Note: the PDK is modified. The flow below ran on ASAP7 with modified .lib files, in which the cells' delays, pin capacitances and power were randomly rescaled. The results are therefore not those of the original ASAP7. The other PDK files (.lef, .gds, wire RC) are unchanged.

[src/rtl/coin_acceptor.sv]
// Coin-slot front end: synchronises and debounces the Rs1/Rs2 sensors,
// classifies each insertion, queues accepted coins in a small FIFO and
// hands them downstream as single-cycle coin codes separated by idle cycles.
module coin_acceptor #(
    parameter int DEBOUNCE   = 3,
    parameter int JAM_CYCLES = 64,
    parameter int FIFO_DEPTH = 4
) (
    input  logic                          clk,
    input  logic                          rst,
    input  logic                          sens_1,
    input  logic                          sens_2,
    input  logic                          accept_en,
    output logic [1:0]                    coin,
    output logic                          reject,
    output logic                          jam,
    output logic [$clog2(FIFO_DEPTH):0]   pending
);

    localparam int CNT_MAX = (JAM_CYCLES > DEBOUNCE) ? JAM_CYCLES : DEBOUNCE;
    localparam int CNT_W   = $clog2(CNT_MAX + 1);
    localparam int PTR_W   = $clog2(FIFO_DEPTH);
    localparam int OCC_W   = PTR_W + 1;

    typedef enum logic [1:0] {IDLE, SETTLE, RELEASE, JAM} state_t;

    // Saturating increment: the debounce/jam counter must never wrap back to 0.
    function automatic logic [CNT_W-1:0] sat_inc(input logic [CNT_W-1:0] v);
        return (v == CNT_W'(CNT_MAX)) ? v : v + CNT_W'(1);
    endfunction

    logic [1:0]       s1_sync_q, s2_sync_q;
    logic [1:0]       p;
    state_t           state_q, state_d;
    logic [1:0]       pat_q, pat_d;
    logic [CNT_W-1:0] cnt_q, cnt_d, cnt_inc;
    logic             classify;

    logic [1:0]       mem_q [FIFO_DEPTH];
    logic [PTR_W-1:0] wr_ptr_q, rd_ptr_q;
    logic [OCC_W-1:0] occ_q, occ_d;
    logic [1:0]       coin_q, coin_d;
    logic             reject_q, reject_d, jam_q;
    logic             full, pop, push_req, push;

    // Sensor pattern as seen after the two-flop synchronisers; bit1 = Rs2, bit0 = Rs1.
    assign p       = {s2_sync_q[1], s1_sync_q[1]};
    assign cnt_inc = sat_inc(cnt_q);

    assign coin    = coin_q;
    assign reject  = reject_q;
    assign jam     = jam_q;
    assign pending = occ_q;

    // Two-flop synchronisers for the asynchronous slot sensors.
    always_ff @(posedge clk or posedge rst) begin
        if (rst) begin
            s1_sync_q <= 2'b00;
            s2_sync_q <= 2'b00;
        end else begin
            s1_sync_q <= {s1_sync_q[0], sens_1};
            s2_sync_q <= {s2_sync_q[0], sens_2};
        end
    end

    // Insertion FSM: debounce a stable pattern, classify once, then watch for a stuck sensor.
    always_comb begin
        state_d  = state_q;
        pat_d    = pat_q;
        cnt_d    = cnt_q;
        classify = 1'b0;
        unique case (state_q)
            IDLE: begin
                if (p != 2'b00) begin
                    state_d = SETTLE;
                    pat_d   = p;
                    cnt_d   = CNT_W'(1);
                end
            end
            SETTLE: begin
                if (p == 2'b00) begin
                    state_d = IDLE;
                    cnt_d   = '0;
                end else if (p != pat_q) begin
                    pat_d = p;
                    cnt_d = CNT_W'(1);
                end else if (cnt_inc >= CNT_W'(DEBOUNCE)) begin
                    classify = 1'b1;
                    state_d  = RELEASE;
                    // Restart so the jam window counts clocks after acceptance.
                    cnt_d    = '0;
                end else begin
                    cnt_d = cnt_inc;
                end
            end
            RELEASE: begin
                if (p == 2'b00) begin
                    state_d = IDLE;
                    cnt_d   = '0;
                end else begin
                    cnt_d = cnt_inc;
                    if (cnt_inc >= CNT_W'(JAM_CYCLES)) begin
                        state_d = JAM;
                    end
                end
            end
            JAM: begin
                if (p == 2'b00) begin
                    state_d = IDLE;
                    cnt_d   = '0;
                end
            end
            default: begin
                state_d = IDLE;
                cnt_d   = '0;
            end
        endcase
    end

    // FSM state, latched pattern and counter.
    always_ff @(posedge clk or posedge rst) begin
        if (rst) begin
            state_q <= IDLE;
            pat_q   <= 2'b00;
            cnt_q   <= '0;
        end else begin
            state_q <= state_d;
            pat_q   <= pat_d;
            cnt_q   <= cnt_d;
        end
    end

    // Queue control: pop frees a slot on the same edge, so a full queue still takes a push.
    always_comb begin
        push_req = classify && (pat_q != 2'b11);
        full     = (occ_q == OCC_W'(FIFO_DEPTH));
        pop      = accept_en && (occ_q != '0) && (coin_q == 2'd0);
        push     = push_req && (!full || pop);
        reject_d = classify && ((pat_q == 2'b11) || (push_req && !push));
        // The pattern code 01/10 is already the downstream coin code 1/2.
        coin_d   = pop ? mem_q[rd_ptr_q] : 2'd0;
        occ_d    = occ_q + OCC_W'(push) - OCC_W'(pop);
    end

    // Queue pointers, occupancy and the registered output pulses.
    always_ff @(posedge clk or posedge rst) begin
        if (rst) begin
            wr_ptr_q <= '0;
            rd_ptr_q <= '0;
            occ_q    <= '0;
            coin_q   <= 2'd0;
            reject_q <= 1'b0;
            jam_q    <= 1'b0;
        end else begin
            if (push) wr_ptr_q <= wr_ptr_q + PTR_W'(1);
            if (pop)  rd_ptr_q <= rd_ptr_q + PTR_W'(1);
            occ_q    <= occ_d;
            coin_q   <= coin_d;
            reject_q <= reject_d;
            jam_q    <= (state_d == JAM);
        end
    end

    // Queue storage; contents are only meaningful below the occupancy count.
    always_ff @(posedge clk) begin
        if (push) mem_q[wr_ptr_q] <= pat_q;
    end

endmodule
[config.mk]
export PLATFORM = asap7
export DESIGN_NAME = coin_acceptor
export DESIGN_NICKNAME = d
export VERILOG_FILES = /design/src/rtl/coin_acceptor.sv
export SDC_FILE = /design/constraint.sdc
export NUM_CORES = 1
export LEC_CHECK = 0
export BC_NLDM_LIB_FILES = /design/modified/asap7sc7p5t_AO_RVT_FF_nldm_211120.lib /design/modified/asap7sc7p5t_INVBUF_RVT_FF_nldm_220122.lib /design/modified/asap7sc7p5t_OA_RVT_FF_nldm_211120.lib /design/modified/asap7sc7p5t_SIMPLE_RVT_FF_nldm_211120.lib /design/modified/asap7sc7p5t_SEQ_RVT_FF_nldm_220123.lib
export BUFFER_PORTS_ARGS = -buffer_cell BUFx3_ASAP7_75t_R
export CELL_PAD_IN_SITES_DETAIL_PLACEMENT = 0
export CELL_PAD_IN_SITES_GLOBAL_PLACEMENT = 1
export CORE_UTILIZATION = 55
export CORNER = BC
export CTS_BUF_LIST = BUFx4_ASAP7_75t_R
export DETAILED_ROUTE_END_ITERATION = 7
export GPL_TIMING_DRIVEN = 0
export PLACE_DENSITY_LB_ADDON = 0.1
export SKIP_LAST_GASP = 1
export SLEW_MARGIN = 20
export SYNTH_ARGS = -nofsm -noshare
export SYNTH_HDL_FRONTEND = slang
export SYNTH_SLANG_ARGS = --single-unit
[constraint.sdc]
# times in ps, capacitances in fF
create_clock -name clk -period 424 [get_ports clk]
set_clock_uncertainty 10 [all_clocks]
set_input_delay 63.6 -clock clk [delete_from_list [all_inputs] [get_ports clk]]
set_output_delay 63.6 -clock clk [all_outputs]
set_load 5 [all_outputs]
[asap7_excerpts/config.mk]
# Some lines of asap7/config.mk
# A value set with ?= is a default, which the design's own settings replace.
export DONT_USE_CELLS          = *x1p*_ASAP7* *xp*_ASAP7*
export DONT_USE_CELLS          += SDF* ICG*
export PLACE_DENSITY ?= 0.60
export MIN_ROUTING_LAYER       ?= M2
export MIN_CLK_ROUTING_LAYER   ?= M4
export MAX_ROUTING_LAYER       ?= M7
[asap7_excerpts/tech.lef]
# Some lines of asap7/lef/asap7_tech_1x_201209.lef
LAYER M2
  TYPE ROUTING ;
  DIRECTION HORIZONTAL ;
  WIDTH 0.018 ;
  PITCH 0.045 0.036 ;
END M2
LAYER M3
  TYPE ROUTING ;
  DIRECTION VERTICAL ;
  PITCH 0.036 ;
  WIDTH 0.018 ;
END M3
LAYER M4
  TYPE ROUTING ;
  DIRECTION HORIZONTAL ;
  PITCH 0.048 ;
  WIDTH 0.024 ;
END M4
LAYER M5
  TYPE ROUTING ;
  DIRECTION VERTICAL ;
  PITCH 0.048 ;
  WIDTH 0.024 ;
END M5
LAYER M6
  TYPE ROUTING ;
  DIRECTION HORIZONTAL ;
  PITCH 0.064 ;
  WIDTH 0.032 ;
END M6
LAYER M7
  TYPE ROUTING ;
  DIRECTION VERTICAL ;
  PITCH 0.064 ;
  WIDTH 0.032 ;
  TYPE ROUTING ;
  DIRECTION VERTICAL ;
END M7
# Some lines of asap7/lef/asap7sc7p5t_28_R_1x_220121a.lef
SITE asap7sc7p5t
  CLASS CORE ;
  SIZE 0.054 BY 0.270 ;
END asap7sc7p5t
[asap7_excerpts/setRC.tcl]
# Some lines of asap7/setRC.tcl
# Resistance in kohm and capacitance in fF, per um of wire. Final timing uses extracted values instead.
set_layer_rc -layer M2 -resistance 4.62311E-02 -capacitance 1.84542E-01
set_layer_rc -layer M3 -resistance 3.63251E-02 -capacitance 1.53955E-01
set_layer_rc -layer M4 -resistance 2.03083E-02 -capacitance 1.89434E-01
set_layer_rc -layer M5 -resistance 1.93005E-02 -capacitance 1.71593E-01
set_layer_rc -layer M6 -resistance 1.18619E-02 -capacitance 1.76146E-01
set_layer_rc -layer M7 -resistance 1.25311E-02 -capacitance 1.47030E-01
set_wire_rc -signal -resistance 3.23151E-02 -capacitance 1.73323E-01
set_wire_rc -clock -resistance 5.13971E-02 -capacitance 1.44549E-01
[asap7_excerpts/modified/cells.lib]
/* Modified .lib (not the original ASAP7 values) */
/* An excerpt, not the whole library; the values are the modified ones that the flow read. It holds,
   for a selection of cell families, the type with the most instances after synthesis. It also
   covers part of the worst setup path after synthesis. Some of that path's arcs have their delay
   table, with only the index points near the path's slews and loads. Where several tables fit an
   arc's edges, the slowest sets its delay; tables that set no delay on this path are left out.
   Further tables are examples, with their first few index points only. All files have the units and
   conditions of the first. Everything else is left out. */
/* /design/modified/asap7sc7p5t_AO_RVT_FF_nldm_211120.lib (modified) */
library (asap7sc7p5t_AO_RVT_FF_nldm_211120) {
  delay_model : table_lookup;
  capacitive_load_unit (1,ff);
  leakage_power_unit : "1pW";
  time_unit : "1ps";
  voltage_unit : "1V";
  input_threshold_pct_fall : 50;
  input_threshold_pct_rise : 50;
  nom_voltage : 0.77;
  output_threshold_pct_fall : 50;
  output_threshold_pct_rise : 50;
  slew_lower_threshold_pct_fall : 10;
  slew_lower_threshold_pct_rise : 10;
  slew_upper_threshold_pct_fall : 90;
  slew_upper_threshold_pct_rise : 90;
  lu_table_template (delay_template_7x7_x1) {
    variable_1 : input_net_transition;
    variable_2 : total_output_net_capacitance;
  }
  power_lut_template (power_template_7x7_x1) {
    variable_1 : input_transition_time;
    variable_2 : total_output_net_capacitance;
  }
  cell (AOI21x1_ASAP7_75t_R) {
    area : 0.11664;
    leakage_power () {
      value : 96.9511;
    }
    pin (Y) {
      direction : output;
      function : "(!A1 * !B) + (!A2 * !B)";
      timing () {
        related_pin : "A1";
        timing_sense : negative_unate;
        timing_type : combinational;
        cell_rise (delay_template_7x7_x1) {
          index_1 ("5, 10");
          index_2 ("0.36, 0.72, 1.44");
          values ( \
            "6.32623, 7.42463, 9.51748", \
            "7.32285, 8.54394, 10.673" \
          );
        }
      }
      internal_power () {
        related_pin : "B";
        when : "(!A1 * !A2)";
        rise_power (power_template_7x7_x1) {
          index_1 ("5, 10, 20");
          index_2 ("0.36, 0.72");
          values ( \
            "0.201376, 0.204341", \
            "0.197987, 0.199632", \
            "0.200619, 0.201207" \
          );
        }
      }
    }
    pin (A1) {
      direction : input;
      capacitance : 0.979434;
    }
    pin (A2) {
      direction : input;
      capacitance : 0.860918;
    }
    pin (B) {
      direction : input;
      capacitance : 0.98088;
    }
  }
}
/* /design/modified/asap7sc7p5t_INVBUF_RVT_FF_nldm_220122.lib (modified) */
library (asap7sc7p5t_INVBUF_RVT_FF_nldm_211120) {
  lu_table_template (delay_template_7x7_x1) {
    variable_1 : input_net_transition;
    variable_2 : total_output_net_capacitance;
  }
  power_lut_template (power_template_7x7_x1) {
    variable_1 : input_transition_time;
    variable_2 : total_output_net_capacitance;
  }
  cell (BUFx12f_ASAP7_75t_R) {
    area : 0.26244;
    pin (Y) {
      direction : output;
      function : "A";
      timing () {
        related_pin : "A";
        timing_sense : positive_unate;
        timing_type : combinational;
        cell_fall (delay_template_7x7_x1) {
          index_1 ("20, 40");
          index_2 ("5.76, 11.52, 23.04");
          values ( \
            "12.1426, 13.411, 15.538", \
            "15.2815, 16.6149, 18.8123" \
          );
        }
      }
    }
    pin (A) {
      direction : input;
      capacitance : 2.10742;
    }
  }
  cell (BUFx2_ASAP7_75t_R) {
    area : 0.0729;
    leakage_power () {
      value : 153.082;
    }
    pin (Y) {
      direction : output;
      function : "A";
    }
    pin (A) {
      direction : input;
      capacitance : 0.467404;
    }
  }
  cell (INVx1_ASAP7_75t_R) {
    area : 0.04374;
    leakage_power () {
      value : 78.9312;
    }
    pin (Y) {
      direction : output;
      function : "!A";
      timing () {
        related_pin : "A";
        timing_sense : negative_unate;
        timing_type : combinational;
        cell_rise (delay_template_7x7_x1) {
          index_1 ("5, 10");
          index_2 ("0.72, 1.44, 2.88");
          values ( \
            "3.60364, 4.97388, 7.65702", \
            "4.62915, 6.14069, 8.81174" \
          );
        }
      }
      internal_power () {
        related_pin : "A";
        rise_power (power_template_7x7_x1) {
          index_1 ("5, 10");
          index_2 ("0.72, 1.44, 2.88");
          values ( \
            "0.0967907, 0.0996855, 0.102061", \
            "0.0931928, 0.094935, 0.0966983" \
          );
        }
      }
    }
    pin (A) {
      direction : input;
      capacitance : 0.676879;
    }
  }
}
/* /design/modified/asap7sc7p5t_OA_RVT_FF_nldm_211120.lib (modified) */
library (asap7sc7p5t_OA_RVT_FF_nldm_211120) {
  lu_table_template (delay_template_7x7_x1) {
    variable_1 : input_net_transition;
    variable_2 : total_output_net_capacitance;
  }
  cell (OA21x2_ASAP7_75t_R) {
    area : 0.10206;
    leakage_power () {
      value : 137.336;
    }
    pin (Y) {
      direction : output;
      function : "(A1 * B) + (A2 * B)";
      timing () {
        related_pin : "A1";
        timing_sense : positive_unate;
        timing_type : combinational;
        cell_rise (delay_template_7x7_x1) {
          index_1 ("5, 10, 20");
          index_2 ("1.44, 2.88, 5.76");
          values ( \
            "14.0443, 16.3166, 20.209", \
            "15.3566, 17.6295, 21.5188", \
            "17.8726, 20.1221, 24.0035" \
          );
        }
      }
    }
    pin (A1) {
      direction : input;
      capacitance : 0.667826;
    }
    pin (A2) {
      direction : input;
      capacitance : 0.700369;
    }
    pin (B) {
      direction : input;
      capacitance : 0.687227;
    }
  }
}
/* /design/modified/asap7sc7p5t_SIMPLE_RVT_FF_nldm_211120.lib (modified) */
library (asap7sc7p5t_SIMPLE_RVT_FF_nldm_250407) {
  lu_table_template (delay_template_7x7) {
    variable_1 : input_net_transition;
    variable_2 : total_output_net_capacitance;
  }
  cell (AND2x2_ASAP7_75t_R) {
    area : 0.08748;
    cell_leakage_power : 181.865;
    leakage_power () {
      value : 181.865;
    }
    pin (Y) {
      direction : output;
      function : "(A * B)";
    }
    pin (A) {
      direction : input;
      capacitance : 0.599459;
    }
    pin (B) {
      direction : input;
      capacitance : 0.611632;
    }
  }
  cell (AND5x2_ASAP7_75t_R) {
    area : 0.2916;
    pin (Y) {
      direction : output;
      function : "(A * B * C * D * E)";
      timing () {
        related_pin : "B";
        timing_sense : positive_unate;
        timing_type : combinational;
        cell_fall (delay_template_7x7) {
          index_1 ("5, 10");
          index_2 ("5.76, 11.52, 23.04");
          values ( \
            "24.2304, 31.8434, 46.5641", \
            "26.1022, 33.7269, 48.4474" \
          );
        }
      }
    }
    pin (A) {
      direction : input;
      capacitance : 1.15183;
    }
    pin (B) {
      direction : input;
      capacitance : 1.10092;
    }
    pin (C) {
      direction : input;
      capacitance : 1.13461;
    }
    pin (D) {
      direction : input;
      capacitance : 1.09932;
    }
    pin (E) {
      direction : input;
      capacitance : 1.08689;
    }
  }
  cell (FAx1_ASAP7_75t_R) {
    area : 0.20412;
    cell_leakage_power : 335.943;
    leakage_power () {
      value : 335.943;
    }
    pin (CON) {
      direction : output;
      function : "(!A * !B) + (!A * !CI) + (!B * !CI)";
      timing () {
        related_pin : "B";
        timing_sense : negative_unate;
        timing_type : combinational;
        when : "(!A * CI)";
        cell_rise (delay_template_7x7) {
          index_1 ("10, 20");
          index_2 ("0.72, 1.44");
          values ( \
            "11.9098, 14.7513", \
            "14.0634, 16.9044" \
          );
        }
      }
    }
    pin (SN) {
      direction : output;
      function : "(A * B * !CI) + (A * !B * CI) + (!A * B * CI) + (!A * !B * !CI)";
    }
    pin (A) {
      direction : input;
      capacitance : 1.81852;
    }
    pin (B) {
      direction : input;
      capacitance : 1.99536;
    }
    pin (CI) {
      direction : input;
      capacitance : 1.46965;
    }
  }
  cell (NAND2x1_ASAP7_75t_R) {
    area : 0.08748;
    cell_leakage_power : 162.111;
    leakage_power () {
      value : 162.111;
    }
    pin (Y) {
      direction : output;
      function : "(!A) + (!B)";
      timing () {
        related_pin : "A";
        timing_sense : negative_unate;
        timing_type : combinational;
        cell_rise (delay_template_7x7) {
          index_1 ("5, 10, 20");
          index_2 ("0.72, 1.44, 2.88");
          values ( \
            "6.4366, 8.09848, 11.3289", \
            "7.797, 9.46881, 12.7212", \
            "10.2043, 12.1934, 15.5741" \
          );
        }
      }
    }
    pin (A) {
      direction : input;
      capacitance : 1.0574;
    }
    pin (B) {
      direction : input;
      capacitance : 1.05894;
    }
  }
  cell (NOR2x1_ASAP7_75t_R) {
    area : 0.08748;
    cell_leakage_power : 72.0205;
    leakage_power () {
      value : 72.0205;
    }
    pin (Y) {
      direction : output;
      function : "(!A * !B)";
      timing () {
        related_pin : "A";
        timing_sense : negative_unate;
        timing_type : combinational;
        cell_rise (delay_template_7x7) {
          index_1 ("5, 10");
          index_2 ("0.72, 1.44, 2.88");
          values ( \
            "5.69748, 7.28375, 10.3863", \
            "6.72087, 8.35777, 11.4758" \
          );
        }
      }
    }
    pin (A) {
      direction : input;
      capacitance : 1.18749;
    }
    pin (B) {
      direction : input;
      capacitance : 1.20357;
    }
  }
  cell (OR2x2_ASAP7_75t_R) {
    area : 0.08748;
    cell_leakage_power : 173.014;
    leakage_power () {
      value : 173.014;
    }
    pin (Y) {
      direction : output;
      function : "(A) + (B)";
      timing () {
        related_pin : "A";
        timing_sense : positive_unate;
        timing_type : combinational;
        cell_fall (delay_template_7x7) {
          index_1 ("20, 40, 80");
          index_2 ("1.44, 2.88, 5.76");
          values ( \
            "23.448, 26.3216, 31.1142", \
            "27.4727, 30.442, 35.3654", \
            "33.2728, 36.4019, 41.4953" \
          );
        }
      }
    }
    pin (A) {
      direction : input;
      capacitance : 0.631531;
    }
    pin (B) {
      direction : input;
      capacitance : 0.629246;
    }
  }
  cell (TIEHIx1_ASAP7_75t_R) {
    area : 0.04374;
    cell_leakage_power : 1.49618;
    leakage_power () {
      value : 1.49618;
    }
    pin (H) {
      direction : output;
      function : "1";
    }
  }
  cell (XNOR2x2_ASAP7_75t_R) {
    area : 0.16038;
    cell_leakage_power : 350.409;
    leakage_power () {
      value : 350.409;
    }
    pin (Y) {
      direction : output;
      function : "(A * B) + (!A * !B)";
      timing () {
        related_pin : "B";
        timing_sense : negative_unate;
        timing_type : combinational;
        when : "!A";
        cell_fall (delay_template_7x7) {
          index_1 ("20, 40");
          index_2 ("1.44, 2.88");
          values ( \
            "19.9227, 21.7881", \
            "21.8256, 23.6739" \
          );
        }
      }
    }
    pin (A) {
      direction : input;
      capacitance : 1.22293;
    }
    pin (B) {
      direction : input;
      capacitance : 1.1462;
    }
  }
}
/* /design/modified/asap7sc7p5t_SEQ_RVT_FF_nldm_220123.lib (modified) */
library (asap7sc7p5t_SEQ_RVT_FF_nldm_220123) {
  lu_table_template (delay_template_7x7) {
    variable_1 : input_net_transition;
    variable_2 : total_output_net_capacitance;
  }
  power_lut_template (passive_power_template_7x1) {
    variable_1 : input_transition_time;
  }
  cell (DFFASRHQNx1_ASAP7_75t_R) {
    area : 0.37908;
    leakage_power () {
      value : 429.01;
    }
    pin (QN) {
      direction : output;
      function : "IQN";
      timing () {
        related_pin : "CLK";
        timing_sense : non_unate;
        timing_type : rising_edge;
        cell_fall (delay_template_7x7) {
          index_1 ("5, 10");
          index_2 ("2.88, 5.76");
          values ( \
            "59.3809, 71.6152", \
            "61.334, 73.5646" \
          );
        }
      }
    }
    pin (CLK) {
      direction : input;
      capacitance : 0.447805;
      internal_power () {
        when : "(!D * !RESETN * !SETN * !QN)";
        rise_power (passive_power_template_7x1) {
          index_1 ("5, 10, 20");
          values ( \
            "0.23415, 0.230762, 0.22748" \
          );
        }
      }
    }
    pin (D) {
      direction : input;
      capacitance : 0.554852;
    }
    pin (RESETN) {
      direction : input;
      capacitance : 0.714589;
    }
    pin (SETN) {
      direction : input;
      capacitance : 1.03637;
    }
    ff (IQN,IQNN) {
      clear : "!SETN";
      clocked_on : "CLK";
      next_state : "!D";
      preset : "!RESETN";
    }
  }
}
Results with the modified .lib:
=== Use of the excerpt's cells after synthesis ===
{| class="wikitable"
|+ Cells by type
! library cell !! count !! area of all instances (um^2)
|-
| INVx1 || 30 || 1.312
|-
| DFFASRHQNx1 || 26 || 9.856
|-
| NAND2x1 || 14 || 1.225
|-
| AOI21x1 || 11 || 1.283
|-
| OA21x2 || 10 || 1.021
|-
| BUFx2 || 9 || 0.656
|-
| XNOR2x2 || 7 || 1.123
|-
| NOR2x1 || 6 || 0.525
|-
| AND2x2 || 5 || 0.437
|-
| OR2x2 || 3 || 0.262
|-
| AND5x2 || 1 || 0.292
|-
| BUFx12f || 1 || 0.262
|-
| FAx1 || 1 || 0.204
|-
| TIEHIx1 || 1 || 0.044
|-
| other types (26) || 65 || 8.923
|-
| all cells || 190 || 27.425
|}

=== Worst setup path after synthesis, arc by arc ===
No wires, ideal clock.

* Path type: register -> register
* Clock arrival at the launching flip-flop: 0.0 ps

{| class="wikitable"
|+ Arcs
! library cell !! timing arc !! edge in and out !! input slew (ps) !! fanout !! load (fF) !! arc delay (ps)
|-
| DFFASRHQNx1 || CLK->QN || rise->fall || 0.0 || 5 || 4.09 || 62.6
|-
| OR4x2 || C->Y || fall->fall || 41.4 || 7 || 5.73 || 53.6
|-
| OR2x2 || A->Y || fall->fall || 27.5 || 1 || 1.07 || 24.2
|-
| AND5x2 || B->Y || fall->fall || 8.7 || 6 || 5.74 || 25.6
|-
| BUFx12f || A->Y || fall->fall || 20.3 || 10 || 10.46 || 13.2
|-
| OR2x2 || B->Y || fall->fall || 6.6 || 1 || 2.00 || 20.6
|-
| FAx1 || B->CON || fall->rise || 11.0 || 1 || 1.15 || 13.8
|-
| XNOR2x2 || B->Y || rise->fall || 25.1 || 1 || 1.04 || 19.9
|-
| XNOR2x2 || B->Y || fall->rise || 5.8 || 1 || 0.55 || 13.8
|}

* Arrival: 247.3 ps
* Required time: 395.5 ps
* Path slack: 148.2 ps

Results with the modified .lib:
==> run metrics <==
RR Endpoint pending[2]; worst-path fanout max 10; Die Wd 9.06 um; HPWL after detailed placement 301 um; WL per Instance 1.40 um; Startpoint Class register; GRT M4 Usage 2.12%; total I/O pin count 12; Area contributors post-synth DFFASRHQNx1 36%, DFFHQNx1 8.5%, INVx1 4.8%; sequential element share of the synthesized area 44.4%; core footprint 47.4 um2; #FFs+latches synth 34; top cell type's share of synthesized area 35.9%; M4 WL 23 um; Hold Crit Depth 1; GPL Wtd Cong 0.495; crit end category register; required time worst endpoint 426 ps; total track usage 6.48%; TritonRoute pass-1 iters 3; CP Class reg -> reg; Final Hold Fails 0; routed vias 1714; hold path start sens_1; routed vias/inst 6.04; synthesized cell area 27.4 um2; design area 31.7 um2; Min-Delay Endpoint s1_sync_q[0]; status completed; Die H 9.06 um; overall routed net length 399 um; area leader, netlist DFFASRHQNx1; nets 239; Worst-Margin Slew 105 ps; Synth Instances 190; Inserted Clock Buffers 5; Rel. slew slack 67.0%; M2 GRT Util 14.1%; # DRC 0; RSZ-0062 raised after global routing no; clock latency on the worst-skew pair 28 ps; post-route minimum period 292 ps; placed insts 276; GR peak layer M2; gr ovfl total 0; synth warn 1; iteration-0 DRC count of the detailed router 31; ANT nets after route 0; CTS max path bufs 2; WP data arrival 294 ps; synth unique cells 40; max reg flops 8; Critical R2R Launch cnt_q[2]; worst vdd ir 2.65 mV; Sink Count 34; Layout area overhead 15.5%; CTS tree done; count of cells resized by post-cts repair 0; P_leak 33.1 nW; final worst-path cycle share 69.0%; Pwr Density 13400 nW/um2; num rows 25; WL M3 204 um; PnR Total Power 0.000426 W; Setup TNS 0 ps; Peak Freq 3.42 GHz; H-tree levels 2; buffers added on ports 11; first-pass GRT wire length 661 um; worst hold path class in -> reg; R2R depth 8; routing usage on M3 13.0%; Non-Filler Instances 284; max-cap violations 0; fillcell total 262; largest net degree at the start of global routing 27; diode count 0; M2 WL 157 um; Post-Syn Area per Cell 0.144 um2; share of cells above drive strength 1 33.8%; Register-to-Register Setup Slack 132 ps; Root Driver BUFx4; initial core utilization 57.9%; CTS hold repair buffers 0; register with the most flip-flops mem_q; Slew Viols, Final 0; via count of the first global-routing pass 1548; Post-DP Area 30.9 um2; # Post-CTS Setup Buffers 0; Reg clk slew, reported paths 12 ps; Final setup viols 0; die area 82.1 um2
==> final cells by class <==
type                            count  area, um2  area share, %
Tap cell                           50       1.46           4.60
Inverter                           30       1.31           4.14
Sequential cell                    34       12.2           38.5
Clock buffer                        5      0.510           1.61
Timing Repair Buffer               11      0.962           3.04
Clock inverter                      3      0.233          0.736
Tie cell                           26       1.14           3.59
Multi-Input combinational cell    108       12.1           38.3
Buffer                             17       1.74           5.48
==> per-layer routing <==
metal  up-vias  part of all wire, %
M3          56                   51
M4          16                  5.8
M6           0                    0
M1         666                    -
M2         976                   39
M5           0                  3.3
M7           -                    0
==> where the power goes <==
group          switching (W)  internal (W)
logic               0.000137     0.0000945
clock network      0.0000415     0.0000205
registers          0.0000220      0.000110
==> how the worst max path moves through the flow <==
stage / startpoint / endpoint / slack [ps]
2_1_floorplan: cnt_q[2] / pending[2] / 148
3_3_place_gp: cnt_q[2] / pending[2] / 140
3_5_place_dp: cnt_q[2] / pending[2] / 138
4_1_cts: cnt_q[2] / pending[2] / 135
5_1_grt: cnt_q[2] / pending[2] / 128
6_report: cnt_q[2] / pending[2] / 132
==> per-stage QoR <==
stage / setup slack (ps) / util [%] / hold slack, ps
6_report: 132 / 66.9 / 16.5
3_3_place_gp: 140 / 65.3 / 26.8
4_1_cts: 135 / 66.9 / 16.1
5_1_grt: 128 / 66.9 / 15.0
2_1_floorplan: 148 / - / 25.8
3_5_place_dp: 138 / 65.3 / 26.9
==> cells in the final DEF, fill, tap and decap left out, types with 4 or more instances in the layout <==
master,netlist,layout
AND2x2,5,5
AND3x1,5,5
AO21x1,9,9
AOI21x1,11,11
BUFx2,9,9
BUFx3,1,12
BUFx4,0,5
DFFASRHQNx1,26,26
DFFHQNx1,8,8
INVx1,30,30
NAND2x1,14,14
NOR2x1,6,6
OA211x2,4,4
OA21x2,10,10
OAI21x1,6,6
TIEHIx1,1,26
XNOR2x2,7,7
==> worst max-delay path: stages (launching register included) <==
cell and delay (ps):
DFFASRHQNx1 69, OR4x2 55, OR2x2 25, AND5x2 27, BUFx12f 14, OR2x2 21
FAx1 14, XNOR2x2 20, XNOR2x2 14
==> cells in the mapped netlist, drive strengths merged <==
master     instances
AO221              1
NAND2             15
AND3               5
AND4               5
AOI22              1
OAI21              6
OR2                3
OA31               1
AND2               7
NOR2               6
DFFHQN             8
OR3                5
AND5               2
INV               30
NAND3              2
AO21              10
AO32               2
TIEHI              1
BUF               17
XOR2               2
OR4                1
OA21              10
OA211              4
DFFASRHQN         26
FA                 1
AOI21             11
XNOR2              8
==> cells by family (layout without fill, tap and decap cells) <==
| logic type | count (synthesis) | in the layout | synth area share [%] |
|---|---|---|---|
| flip-flops | 34 | 34 | 44.4 |
| buffers and inverters | 47 | 66 | 11.1 |
| AO/OA/AOI/OAI | 46 | 46 | 18.6 |
| other | 1 | 26 | 0.159 |
| adder cells (fa/ha/maj) | 1 | 1 | 0.744 |
| AND/OR/NAND/NOR | 51 | 51 | 19.0 |
| XOR/XNOR | 10 | 10 | 5.90 |
(Power assumes the default switching activity.)
